<file path="src/rtl/unidade_controle_pkg.sv">
//============================================================================
// Module : unidade_controle_pkg
// Brief  : Opcodes, register-field sizes, FSM time-step encoding and opcode
//          classification helpers shared by the multicycle control unit.
// Rev    : 1.0  initial release
//============================================================================
`default_nettype none

package unidade_controle_pkg;

  // Register file size and the width of the Rx/Ry selector fields
  localparam int NREG   = 8;
  localparam int REG_AW = 3;

  // Instruction opcodes (IR[W-1:W-4])
  localparam logic [3:0] OP_MV  = 4'b0000;
  localparam logic [3:0] OP_MVI = 4'b0001;
  localparam logic [3:0] OP_ADD = 4'b0101;
  localparam logic [3:0] OP_SUB = 4'b0110;
  localparam logic [3:0] OP_OR  = 4'b0111;
  localparam logic [3:0] OP_SLT = 4'b1000;
  localparam logic [3:0] OP_SLL = 4'b1001;
  localparam logic [3:0] OP_SRL = 4'b1010;

  // ALU opcode driven whenever the ALU result is not being captured
  localparam logic [3:0] ALU_IDLE = 4'b0000;

  // Time steps of the multicycle sequence
  typedef enum logic [1:0] {
    T0 = 2'd0,
    T1 = 2'd1,
    T2 = 2'd2,
    T3 = 2'd3
  } state_t;

  // True for the opcodes that run the three-step A/G/writeback sequence
  function automatic logic is_alu_op(input logic [3:0] op);
    return (op == OP_ADD) || (op == OP_SUB) || (op == OP_OR) ||
           (op == OP_SLT) || (op == OP_SLL) || (op == OP_SRL);
  endfunction

endpackage

`default_nettype wire

</file>
<file path="src/rtl/unidade_controle_dec3to8.sv">
//============================================================================
// Module : dec3to8
// Brief  : 3-bit binary to 8-bit one-hot decoder used for register selects.
// Rev    : 1.0  initial release
//============================================================================
`default_nettype none

module dec3to8 (
  input  logic [2:0] sel,
  output logic [7:0] onehot
);

  // Exactly one output bit set, at the position named by sel
  always_comb begin
    onehot = 8'd0;
    onehot[sel] = 1'b1;
  end

endmodule

`default_nettype wire

</file>
<file path="src/rtl/unidade_controle.sv">
//============================================================================
// Module : unidade_controle
// Brief  : Multicycle control FSM for the processor datapath. Latches the
//          instruction word, steps T0..T3 and drives register selects, bus
//          source, A/G loads, ALU opcode and the Done pulse.
// Rev    : 1.0  initial release
//============================================================================
`default_nettype none

module unidade_controle
  import unidade_controle_pkg::*;
#(
  parameter int W = 16
) (
  input  logic            Clock,
  input  logic            Reset,
  input  logic            Run,
  input  logic [W-1:0]    DIN,
  output logic            IRin,
  output logic [NREG-1:0] Rin,
  output logic [NREG-1:0] Rout,
  output logic            DINout,
  output logic            Gout,
  output logic            Ain,
  output logic            Gin,
  output logic [3:0]      AluOp,
  output logic            Done
);

  state_t       state;
  state_t       state_next;
  logic [W-1:0] ir;

  logic [3:0]        op;
  logic [REG_AW-1:0] rx;
  logic [REG_AW-1:0] ry;
  logic [NREG-1:0]   rx_sel;
  logic [NREG-1:0]   ry_sel;

  // Low instruction bits carry no meaning for this instruction set
  logic unused_ir_low;
  assign unused_ir_low = ^ir[W-11:0];

  assign op = ir[W-1:W-4];
  assign rx = ir[W-5:W-7];
  assign ry = ir[W-8:W-10];

  dec3to8 u_dec_rx (.sel(rx), .onehot(rx_sel));
  dec3to8 u_dec_ry (.sel(ry), .onehot(ry_sel));

  // Time-step register and instruction register; IR only loads on a T0 start
  always_ff @(posedge Clock or posedge Reset) begin
    if (Reset) begin
      state <= T0;
      ir    <= '0;
    end else begin
      state <= state_next;
      if (state == T0 && Run) begin
        ir <= DIN;
      end
    end
  end

  // Next-step and control-strobe decode from the current step and opcode
  always_comb begin
    state_next = state;
    IRin       = 1'b0;
    Rin        = '0;
    Rout       = '0;
    DINout     = 1'b0;
    Gout       = 1'b0;
    Ain        = 1'b0;
    Gin        = 1'b0;
    AluOp      = ALU_IDLE;
    Done       = 1'b0;

    unique case (state)
      T0: begin
        // Reset forces T0; masking here keeps every output low while it is held
        IRin = Run & ~Reset;
        if (Run) begin
          state_next = T1;
        end
      end

      T1: begin
        if (op == OP_MV) begin
          Rout       = ry_sel;
          Rin        = rx_sel;
          Done       = 1'b1;
          state_next = T0;
        end else if (op == OP_MVI) begin
          DINout     = 1'b1;
          Rin        = rx_sel;
          Done       = 1'b1;
          state_next = T0;
        end else if (is_alu_op(op)) begin
          Rout       = rx_sel;
          Ain        = 1'b1;
          state_next = T2;
        end else begin
          // Unknown opcode: complete without touching any register
          Done       = 1'b1;
          state_next = T0;
        end
      end

      T2: begin
        Rout       = ry_sel;
        Gin        = 1'b1;
        AluOp      = op;
        state_next = T3;
      end

      T3: begin
        Gout       = 1'b1;
        Rin        = rx_sel;
        Done       = 1'b1;
        state_next = T0;
      end

      default: begin
        state_next = T0;
      end
    endcase
  end

endmodule

`default_nettype wire
</file>
<file path="config.mk">
export PLATFORM = ihp-sg13g2
export DESIGN_NAME = unidade_controle
export DESIGN_NICKNAME = d
export VERILOG_FILES = /design/src/rtl/unidade_controle_pkg.sv /design/src/rtl/unidade_controle_dec3to8.sv /design/src/rtl/unidade_controle.sv
export SDC_FILE = /design/constraint.sdc
export NUM_CORES = 1
export LEC_CHECK = 0
export BUFFER_PORTS_ARGS = -buffer_cell sg13g2_buf_2
export CORE_AREA = 30 30 93 96
export DETAILED_ROUTE_END_ITERATION = 8
export DIE_AREA = 0 0 123 126
export GPL_TIMING_DRIVEN = 0
export HOLD_SLACK_MARGIN = 0.06
export PLACE_DENSITY = 0.79
export RECOVER_POWER = 50
export SLEW_MARGIN = 20
export SYNTH_ARGS = -nofsm -noshare
export SYNTH_HDL_FRONTEND = slang
export SYNTH_SLANG_ARGS = --single-unit
</file>
<file path="constraint.sdc">
create_clock -name Clock -period 0.85 [get_ports Clock]
set_input_delay 0.085 -clock Clock [delete_from_list [all_inputs] [get_ports Clock]]
set_output_delay 0.085 -clock Clock [all_outputs]
set_load 0.02 [all_outputs]
</file>
==> run metrics, run 1 <==
n_diodes=0; setup TNS=-9.90 ns; Die H=126 µm; Syn Area/Cell=15.0 µm²; final setup fails=37; post-DP HPWL=3.58 mm; Arr. time, crit path=1.16 ns; Synth area leaders=dfrbpq_1 40%, o21ai_1 11%, mux2_1 8.6%; unrepaired setup endpoints after global routing=true; worst reg-to-reg path cell count=8; P_leak=117 nW; number of max-cap violations=0; I/O Pins=45; routed vias=1,086; Post-Route WL=5.63 mm; failing checks=setup timing; Worst setup SP type=flop; Port Buffers=38; Synth Net Count=118; share of layout cells above drive strength 1=0.451; root buffer cell=buf_2; Initial DRT Pass Iterations=4; first-pass GRT wire length=7.41 mm; CTS Sinks=12; length of routed Metal4 wiring=281 µm; largest net degree at the start of global routing=9; hold wc startpoint=DIN[11]; pre-CTS setup slack=-0.433 ns; Starting Density=0.370; Final period util=1.47; register area share after synthesis=0.397; Slew headroom=0.900; Worst-Margin Slew=0.251 ns; area grow syn2layout=77.2%; Hold WC Path Type=input pin to flop; core area=4010 µm²; Hold Path Sink=ir[11]; DR iter-0 viols=101; Syn Std Cell Area=1480 µm²; htree depth=1; reg-to-reg slack, setup=-0.26 ns; CP endpoint kind=output port; gr ovfl total=0; leading area contributor after synthesis=dfrbpq_1; synth warn=1; Antenna Nets Post-Route=0; run status=complete, but fails checks; FF+latch count, synth=12; Post-CTS Hold Buffers=0; clk slew on worst S/H paths=0.08 ns; maximum vdd drop=20.4 mV; RR Startpoint=state[0]; Final Hold Fails=0; Final Max Tran Viols=0; worst setup margin=-0.396 ns; critical path required time=0.76 ns; clk buf depth=2; Netlist cell types=23; Final min period=1.25 ns; die width=123 µm; Synth top area share=0.397; Total GRT Usage=0.0436; Worst Hold Path Cells=3; WL Metal2=3.24 mm; Cells after Synth=99; global placer's final weighted congestion=0.549; DRC=0; Layout Skew=0.00766 ns; worst-path maximum fanout=5; die area=15,500 µm²; CTS tree=built; fin nets=204; pwr dens=1480 nW/µm²; Peak Freq=0.802 GHz; vias in the first global route=1,008; kind of critical path=flop to output port; final core utilization=0.655; average wire per standard cell=30.6 µm; Tap Cells=0; max-fanout violation count=0; RR Endpoint=ir[9]; num rows=17; clock insertion delay at the later pin of the skew report=0.18 ns; vias per std cell=5.90; WL Metal3=2.10 mm; initial antenna violation count=0; total CTS buffers=3
cells in the mapped netlist:
cell / n
a21oi_1: 1
nor3_1: 4
nor2b_1: 2
nor2_1: 11
nor3_2: 2
and2_1: 6
nor4_1: 1
dfrbpq_1: 12
nand3b_1: 2
and4_2: 1
or4_1: 2
a22oi_1: 1
buf_1: 1
and4_1: 1
buf_16: 1
buf_8: 1
nand2b_1: 5
mux2_1: 7
inv_1: 7
o21ai_1: 18
or2_1: 5
nor2_2: 1
nand2_1: 7
through the flow:
| stage | total power [mW] | std cells | cell area (µm²) | hold WS (ns) |
|---|---|---|---|---|
| CTS | 3.46 | 174 | 2420 | 0.0671 |
| global route | 4.04 | 184 | 2630 | 0.0622 |
| global placement | 2.54 | 137 | 1840 | 0.246 |
| finish | 3.88 | 184 | 2630 | 0.0678 |
| detailed placement | 2.64 | 142 | 1880 | 0.251 |
| floorplan | 2.21 | 99 | 1500 | 0.181 |
flip-flops by register name, summed over array words and instances (netlist names):
register and flops:
state 2, ir 10
critical path: stages (launching register included):
cell and delay, ns:
dfrbpq_2 0.23, buf_1 0.08, nor2b_2 0.06, a22oi_1 0.13, buf_1 0.12, or4_1 0.17
o21ai_1 0.05, buf_2 0.13
repair_timing:
action                     in CTS  in global routing
gates resized for setup        39                 23
setup buffers                  31                 13
setup endpoints to repair      37                 37
pin swaps                      20                 12
routing by layer:
metal   vias to the layer above  part of all wire  GRT usage
Metal4                        0             0.050          0
Metal1                      519                 -          -
Metal2                      523              0.58      0.126
Metal3                       44              0.37     0.0572
Metal5                        -                 0          0
cells by family after synthesis:
| group | count (synthesis) | synth area share |
|---|---|---|
| and+or+nand+nor | 50 | 0.317 |
| AOI/OAI and AO/OA | 20 | 0.124 |
| DFF | 12 | 0.397 |
| muxes | 7 | 0.0857 |
| buffers and inverters | 10 | 0.0771 |
power by group:
part,switching [mW],internal [mW]
clock,0.133,0.0843
sequential,0.246,1.14
combinational,1.00,1.27
layout make-up:
class | instances | area (µm²)
plain buffers | 2 | 32.7
clock buffers | 4 | 34.5
fillers | 187 | 1380
inverters | 7 | 39.9
multi-input cells | 77 | 851
flip-flops and latches | 12 | 599
repair buffers | 82 | 1070
placed cells by master, fill, tap and decap left out, types with 5 or more instances in the layout:
master / instances
and2_1: 6
buf_1: 29
buf_2: 38
buf_8: 17
dfrbpq_1: 6
dfrbpq_2: 6
inv_1: 6
mux2_1: 7
nor2_1: 8
nor3_2: 6
o21ai_1: 18
or2_1: 5
how the worst max path moves through the flow:
| stage | start | end | slack [ns] | cells past startpoint |
|---|---|---|---|---|
| finish | ir[14] | Rout[3] | -0.40 | 7 |
| global placement | ir[15] | Rout[2] | -0.16 | 5 |
| floorplan | ir[15] | Rout[2] | -0.08 | 4 |
| global route | ir[14] | Rout[5] | -0.47 | 7 |
| detailed placement | state[0] | ir[9] | -0.43 | 6 |
| CTS | state[0] | Rout[7] | -0.33 | 6 |
Note: power is estimated with default switching activity, not from simulation.
==> run 2: changes to the inputs <==
ABC_AREA = 1   (was default)
PLACE_DENSITY = 0.78   (was 0.79)
==> run 2 against run 1 <==
Net effect:
- the flow still finishes with violations (setup timing)
- count of clock-buffer cells in the layout decreased by 1
- register-to-register slack improved by 0.27 ns
- final cell count decreased by 6.0%
- core utilization decreased by 9.0 points
- critical path type unchanged
==> run metrics, run 2 <==
commonest non-fill, non-tap cell in the layout=buf_2; Register Area=599 µm² (unchanged); FF+latch count, synth=12 (unchanged); CTS Sinks=12 (unchanged); Final min period=1.13 ns (-0.120 ns); Biggest register=ir; Synth area leaders=dfrbpq_1 41%, nand2_1 9.1%, nor2_1 8.6%; RR Startpoint=ir[12]; reg-to-reg slack, setup=0.01 ns (+0.27 ns); routed vias=991 (-8.7%); Logic pwr share=0.563 (-0.023); Worst-Margin Slew=0.219 ns (-0.0321 ns); sw frac=0.387 (+0.0306); Cells after DPL=155 (+9.2%); post-DP HPWL=3.47 mm (-3.1%); top cells by count, synth=18 x nand2_1, 17 x nor2_1, 12 x a21oi_1, 12 x dfrbpq_1, 11 x inv_1; Main synth FF type=dfrbpq_1; Syn Area/Cell=12.8 µm² (-14%); Synth Net Count=131 (+11%); count leader, synth=nand2_1; Slew headroom=0.913 (+0.0128); Port Buffers=38 (unchanged); fin nets=194 (-4.9%); Post-Route WL=4.44 mm (-21%); Layout Skew=0.000810 ns (-0.00685 ns); die width=123 µm (unchanged); Total GRT Usage=0.0366 (-0.00702); n_diodes=0 (unchanged); leading area contributor after synthesis=dfrbpq_1; Die H=126 µm (unchanged); DR iter-0 viols=64 (-37%); final setup fails=24 (-35%); Syn Std Cell Area=1440 µm² (-3.2%); worst setup margin=-0.276 ns (+0.120 ns); core area=4010 µm² (unchanged); Final Hold Fails=0 (unchanged); final core utilization=0.565 (-0.0905); footprint of the multi-input gates=793 µm² (-6.8%); NetSw=1.34 mW (-3.3%); failing checks=setup timing; Final period util=1.33 (-0.141); commonest cells after routing, fill and taps aside=36 x buf_2, 15 x buf_1, 14 x nor2_1; vias per std cell=5.73 (-2.9%); DRC=0 (unchanged); largest net degree at the start of global routing=9 (unchanged); clock insertion delay at the later pin of the skew report=0.17 ns (about the same); maximum vdd drop=16.6 mV (-19%); Peak Freq=0.888 GHz (+11%); register area share after synthesis=0.410 (+0.0130); total CTS buffers=3 (unchanged); synth warn=1 (unchanged); average wire per standard cell=25.7 µm (-16%); first-pass GRT wire length=6.24 mm (-16%); P_leak=132 nW (+14%); Antenna Nets Post-Route=0 (unchanged); Cells after Synth=112 (+13%); run status=complete, but fails checks; root buffer cell=buf_2; Tap Cells=0 (unchanged); final cell count without fillers=173 (-6.0%); Starting Density=0.358 (-0.0118); CP endpoint kind=output port; Hold Path Sink=ir[13]; pwr dens=1530 nW/µm² (+3.4%); kind of critical path=flop to output port; area grow syn2layout=57.8%; unrepaired setup endpoints after global routing=true; worst setup path startpoint=ir[13]; critical path required time=0.76 ns (about the same); htree depth=1 (unchanged); number of max-cap violations=0 (unchanged); I/O Pins=45 (unchanged); Synth top area share=0.410 (+0.0130); initial antenna violation count=0 (unchanged); worst-path maximum fanout=8 (+3); max FFs per register=10 (unchanged); max-fanout violation count=0 (unchanged); Arr. time, crit path=1.04 ns (-0.12 ns); hold wc startpoint=DIN[13]; Clock power frac=0.054 (-0.002); Final Max Tran Viols=0 (unchanged); worst reg-to-reg path cell count=7 (-1); clk buf depth=2 (unchanged); Worst setup SP type=flop; Initial DRT Pass Iterations=4 (unchanged); Netlist cell types=20 (-13%); global placer's final weighted congestion=0.522 (-4.9%); num rows=17 (unchanged); biggest regs=ir (10), state (2); CTS tree=built; die area=15,500 µm² (unchanged); RR Endpoint=state[1]; Fillers=213 (+14%); clk slew on worst S/H paths=0.07 ns (about the same); share of layout cells above drive strength 1=0.491 (+0.0402); Power Internal=2.12 mW (-15%); Worst Hold Path Cells=3 (unchanged); Hold WC Path Type=input pin to flop; Flop pwr share=0.383 (+0.025); gr ovfl total=0 (unchanged); vias in the first global route=914 (-9.3%)
## run 2: power by group through the flow
stage / logic, mW / clock network [mW] / registers (mW)
final: 1.95 / 0.187 / 1.33
after global routing: 2.08 / 0.204 / 1.34
after CTS: 1.68 / 0.190 / 1.32
after detailed placement: 1.32 / 0 / 1.31
after global placement: 1.26 / 0 / 1.29
after floorplan: 0.863 / 0 / 1.26
## run 2: worst max-delay path by stage
stage | cells after the start | slack, ns | to
floorplan | 6 | 0.04 | Rout[0]
global placement | 7 | -0.09 | Rout[1]
detailed placement | 9 | -0.25 | Rout[5]
CTS | 7 | -0.28 | Rout[5]
global route | 7 | -0.37 | Rout[1]
finish | 7 | -0.28 | Rout[5]
## run 2: stage by stage
step	instance area [µm²]	worst slack [ns]	setup TNS (ns)	power, mW	hold slack, ns
floorplan	1440	0.0352	0	2.13	0.199
detailed placement	1820	-0.249	-1.98	2.62	0.264
CTS	2110	-0.282	-4.48	3.19	0.0813
global placement	1780	-0.0919	-0.713	2.55	0.261
global route	2260	-0.370	-6.66	3.63	0.0802
finish	2260	-0.276	-4.55	3.46	0.0870
## run 2: repair_timing
action                     4_1_cts  5_1_grt
setup buffers                   14        7
hold buffers                     0        0
cloned                           0        0
setup endpoints to repair       32       34
gates resized for setup         35       21
pin swaps                        6        4
## run 2: kinds of logic (layout without fill, tap and decap cells)
family          after synthesis  after routing  synth area share
buf+inv                      18             79            0.0872
flops                        12             12             0.410
compound gates               16             16             0.107
simple gates                 66             66             0.396
## run 2: area by class of cell
cell class	count	share of cell area
Buffer	1	0.00401
Sequential cell	12	0.264
Timing Repair Buffer	60	0.321
Clock buffer	3	0.0120
Multi-Input combinational cell	82	0.350
Inverter	15	0.0481
## run 2: worst max-delay path: stages (launching register included)
cell	delay, ns
dfrbpq_2	0.21
buf_1	0.08
nor3_2	0.08
nand3_1	0.11
nand2_2	0.10
nand4_1	0.14
nand2_2	0.07
buf_8	0.08
## run 2: metal layers
metal	routed length, µm	GRT usage	up-vias
Metal4	229	0.00478	0
Metal2	2660	0.105	457
Metal3	1550	0.0452	30
Metal1	-	-	504
Metal5	0	0	-
==> run 3: changes to the inputs <==
--- a/config.mk
+++ b/config.mk
@@ -13,5 +13,5 @@
 export GPL_TIMING_DRIVEN = 0
 export HOLD_SLACK_MARGIN = 0.06
-export PLACE_DENSITY = 0.78
+export PLACE_DENSITY = 0.73
 export RECOVER_POWER = 50
 export SLEW_MARGIN = 20
==> constraint.sdc (replaced) <==
create_clock -name Clock -period 0.85 [get_ports Clock]
set_input_delay 0.085 -clock Clock [delete_from_list [all_inputs] [get_ports Clock]]
set_output_delay 0.085 -clock Clock [all_outputs]
set_load 0.005 [all_outputs]
==> run 3 against run 2 <==
Net effect:
- the run still ends with setup timing unresolved
- critical path type unchanged
- clock skew rose by 0.0057 ns
- flip-flop and latch count did not move
- register-to-register slack got worse by 0.06 ns
- largest power group unchanged
- design area fell by 0.72%
- clock power fell by 6%
- final cell count rose by 1.7%
- critical endpoint is now Rout[1]
- die area did not move
- largest cell class unchanged
- wire length rose by 2.7%
- total power fell by 6.3%
- combinational power fell by 10%
- core utilization fell by 0.41 points
- first-iteration DRC count fell by 42%
==> run metrics, run 3 (synthesized netlist as in run 2, its figures left out) <==
run status=complete, but fails checks; failing checks=setup timing; sw frac=0.369 (-0.0185); pwr dens=1440 nW/µm² (-5.7%); worst setup margin=-0.253 ns (+0.0238 ns); Flop pwr share=0.406 (+0.023); Top delay family on crit path=simple AND/OR/NAND/NOR gates; Final Max Tran Viols=0 (unchanged); vias in the first global route=929 (+1.6%); biggest regs=ir (10), state (2); DR iter-0 viols=37 (-42%); die width=123 µm (unchanged); Worst-Margin Slew=0.218 ns (-0.00133 ns); global placer's final weighted congestion=0.531 (+1.6%); Clock power frac=0.054 (about the same); slowest CP cell=dfrbpq_2; average wire per standard cell=25.9 µm (+0.97%); cells along the critical path=buf_1 > nor3_2 > nand3_1 > nand2_2 > nand4_1 > nand2_1 > buf_2; first-pass GRT wire length=6.47 mm (+3.7%); n_diodes=0 (unchanged); Die H=126 µm (unchanged); Final Hold Fails=0 (unchanged); max-fanout violation count=0 (unchanged); Logic pwr share=0.539 (-0.024); Final period util=1.30 (-0.0280); I/O Pins=45 (unchanged); cell area after layout=2250 µm² (-0.72%); NetSw=1.19 mW (-11%); Starting Density=0.358 (unchanged); unrepaired setup endpoints after global routing=true; pre-CTS setup slack=-0.172 ns (+0.0770 ns); Biggest register=ir; Slew headroom=0.913 (about the same); kind of critical path=flop to output port; commonest cells after routing, fill and taps aside=44 x buf_2, 16 x buf_1, 15 x nor2_2; CTS tree=built; Final min period=1.10 ns (-0.0238 ns); core area=4010 µm² (unchanged); Port Buffers=38 (unchanged); die area=15,500 µm² (unchanged); critical path required time=0.76 ns (about the same); clock insertion delay at the later pin of the skew report=0.16 ns (about the same); Hold WC Path Type=input pin to flop; total CTS buffers=3 (unchanged); final setup fails=30 (+25%); Initial DRT Pass Iterations=4 (unchanged); largest net degree at the start of global routing=9 (unchanged); Tap Cells=0 (unchanged); max FFs per register=10 (unchanged); Arr. time, crit path=1.02 ns (-0.02 ns); CTS Sinks=12 (unchanged); worst-path maximum fanout=8 (unchanged); number of max-cap violations=0 (unchanged); gr ovfl total=0 (unchanged); fin nets=197 (+1.5%); Antenna Nets Post-Route=0 (unchanged); CP peak stage delay=0.21 ns (about the same); clk buf depth=2 (unchanged); vias per std cell=5.57 (-2.7%); post-DP HPWL=3.39 mm (-2.0%); Final Power=3.24 mW (-6.3%); share of layout cells above drive strength 1=0.540 (+0.0484); area grow syn2layout=56.6%; DRC=0 (unchanged); maximum vdd drop=19.1 mV (+15%); initial antenna violation count=0 (unchanged); root buffer cell=buf_2; worst path buffer plus inverter count=2 (unchanged); Power Internal=2.04 mW (-3.5%); P_leak=129 nW (-2.9%); clk slew on worst S/H paths=0.07 ns (about the same); Peak Freq=0.907 GHz (+2.2%); Layout Skew=0.00651 ns (+0.00570 ns); htree depth=1 (unchanged); num rows=17 (unchanged); Post-Route WL=4.56 mm (+2.7%); commonest non-fill, non-tap cell in the layout=buf_2; Fillers=226 (+6.1%); Total GRT Usage=0.0374 (+0.000773); CP endpoint kind=output port; Cell Area, Placed=1820 µm² (-0.20%); Worst setup SP type=flop; routed vias=981 (-1.0%)
==> run 3: cell types whose count changed in the layout (fill, tap and decap cells not counted), sizes merged <==
cell / previous run / this run
buf: 64 / 67
==> run 3: path summary, 6_finish.rpt <==
| kind | slack, ns | endpoint | cells after the start | startpoint |
|---|---|---|---|---|
| hold reg to reg | 0.32 | ir[13] | 2 | ir[13] |
| setup / recovery | -0.25 | Rout[1] | 7 | ir[13] |
| hold / removal | 0.09 | ir[13] | 3 | DIN[13] |
| setup reg to reg | -0.05 | ir[10] | 7 | state[0] |
| max in group asynchronous | 0.40 | ir[8] | 3 | Reset |
| min in group asynchronous | 0.32 | ir[12] | 3 | Reset |
==> run 3: metrics by stage <==
| stage | instances | hold slack (ns) | util | TNS (ns) |
|---|---|---|---|---|
| after global placement | 150 | 0.263 | 0.444 | -0.480 |
| final | 176 | 0.0931 | 0.561 | -4.66 |
| after detailed placement | 155 | 0.266 | 0.453 | -1.55 |
| after floorplan | 112 | 0.197 | - | 0 |
| after CTS | 171 | 0.0721 | 0.537 | -4.17 |
| after global routing | 176 | 0.0852 | 0.561 | -6.80 |
==> run 3: final cells by class <==
type	count	area, µm²	area share
Buffer	1	9.07	0.00404
Clock buffer	3	27.2	0.0121
Inverter	15	112	0.0500
Multi-Input combinational cell	82	838	0.373
Sequential cell	12	595	0.265
Timing Repair Buffer	63	666	0.296
==> run 3: what timing repair did <==
item,in CTS,in global routing
hold buffers,0,0
resized for setup,39,28
setup buffers,14,12
pin swaps,10,10
endpoints found under the setup margin,32,35
==> run 3: power groups by stage <==
stage	sequential [mW]	clock, mW	combinational (mW)
final	1.32	0.176	1.75
after global routing	1.33	0.194	1.90
after CTS	1.30	0.186	1.55
after detailed placement	1.30	0	1.13
after global placement	1.29	0	1.08
after floorplan	1.26	0	0.683
==> run 3: routing by layer <==
metal | global-route usage | routed length [µm]
Metal4 | 0 | 269
Metal2 | 0.106 | 2600
Metal3 | 0.0507 | 1690
Metal5 | 0 | 0
==> run 3: worst min-delay path: stages <==
cell and delay (ns):
buf_2 0.06, nor2_2 0.06, a21oi_2 0.03
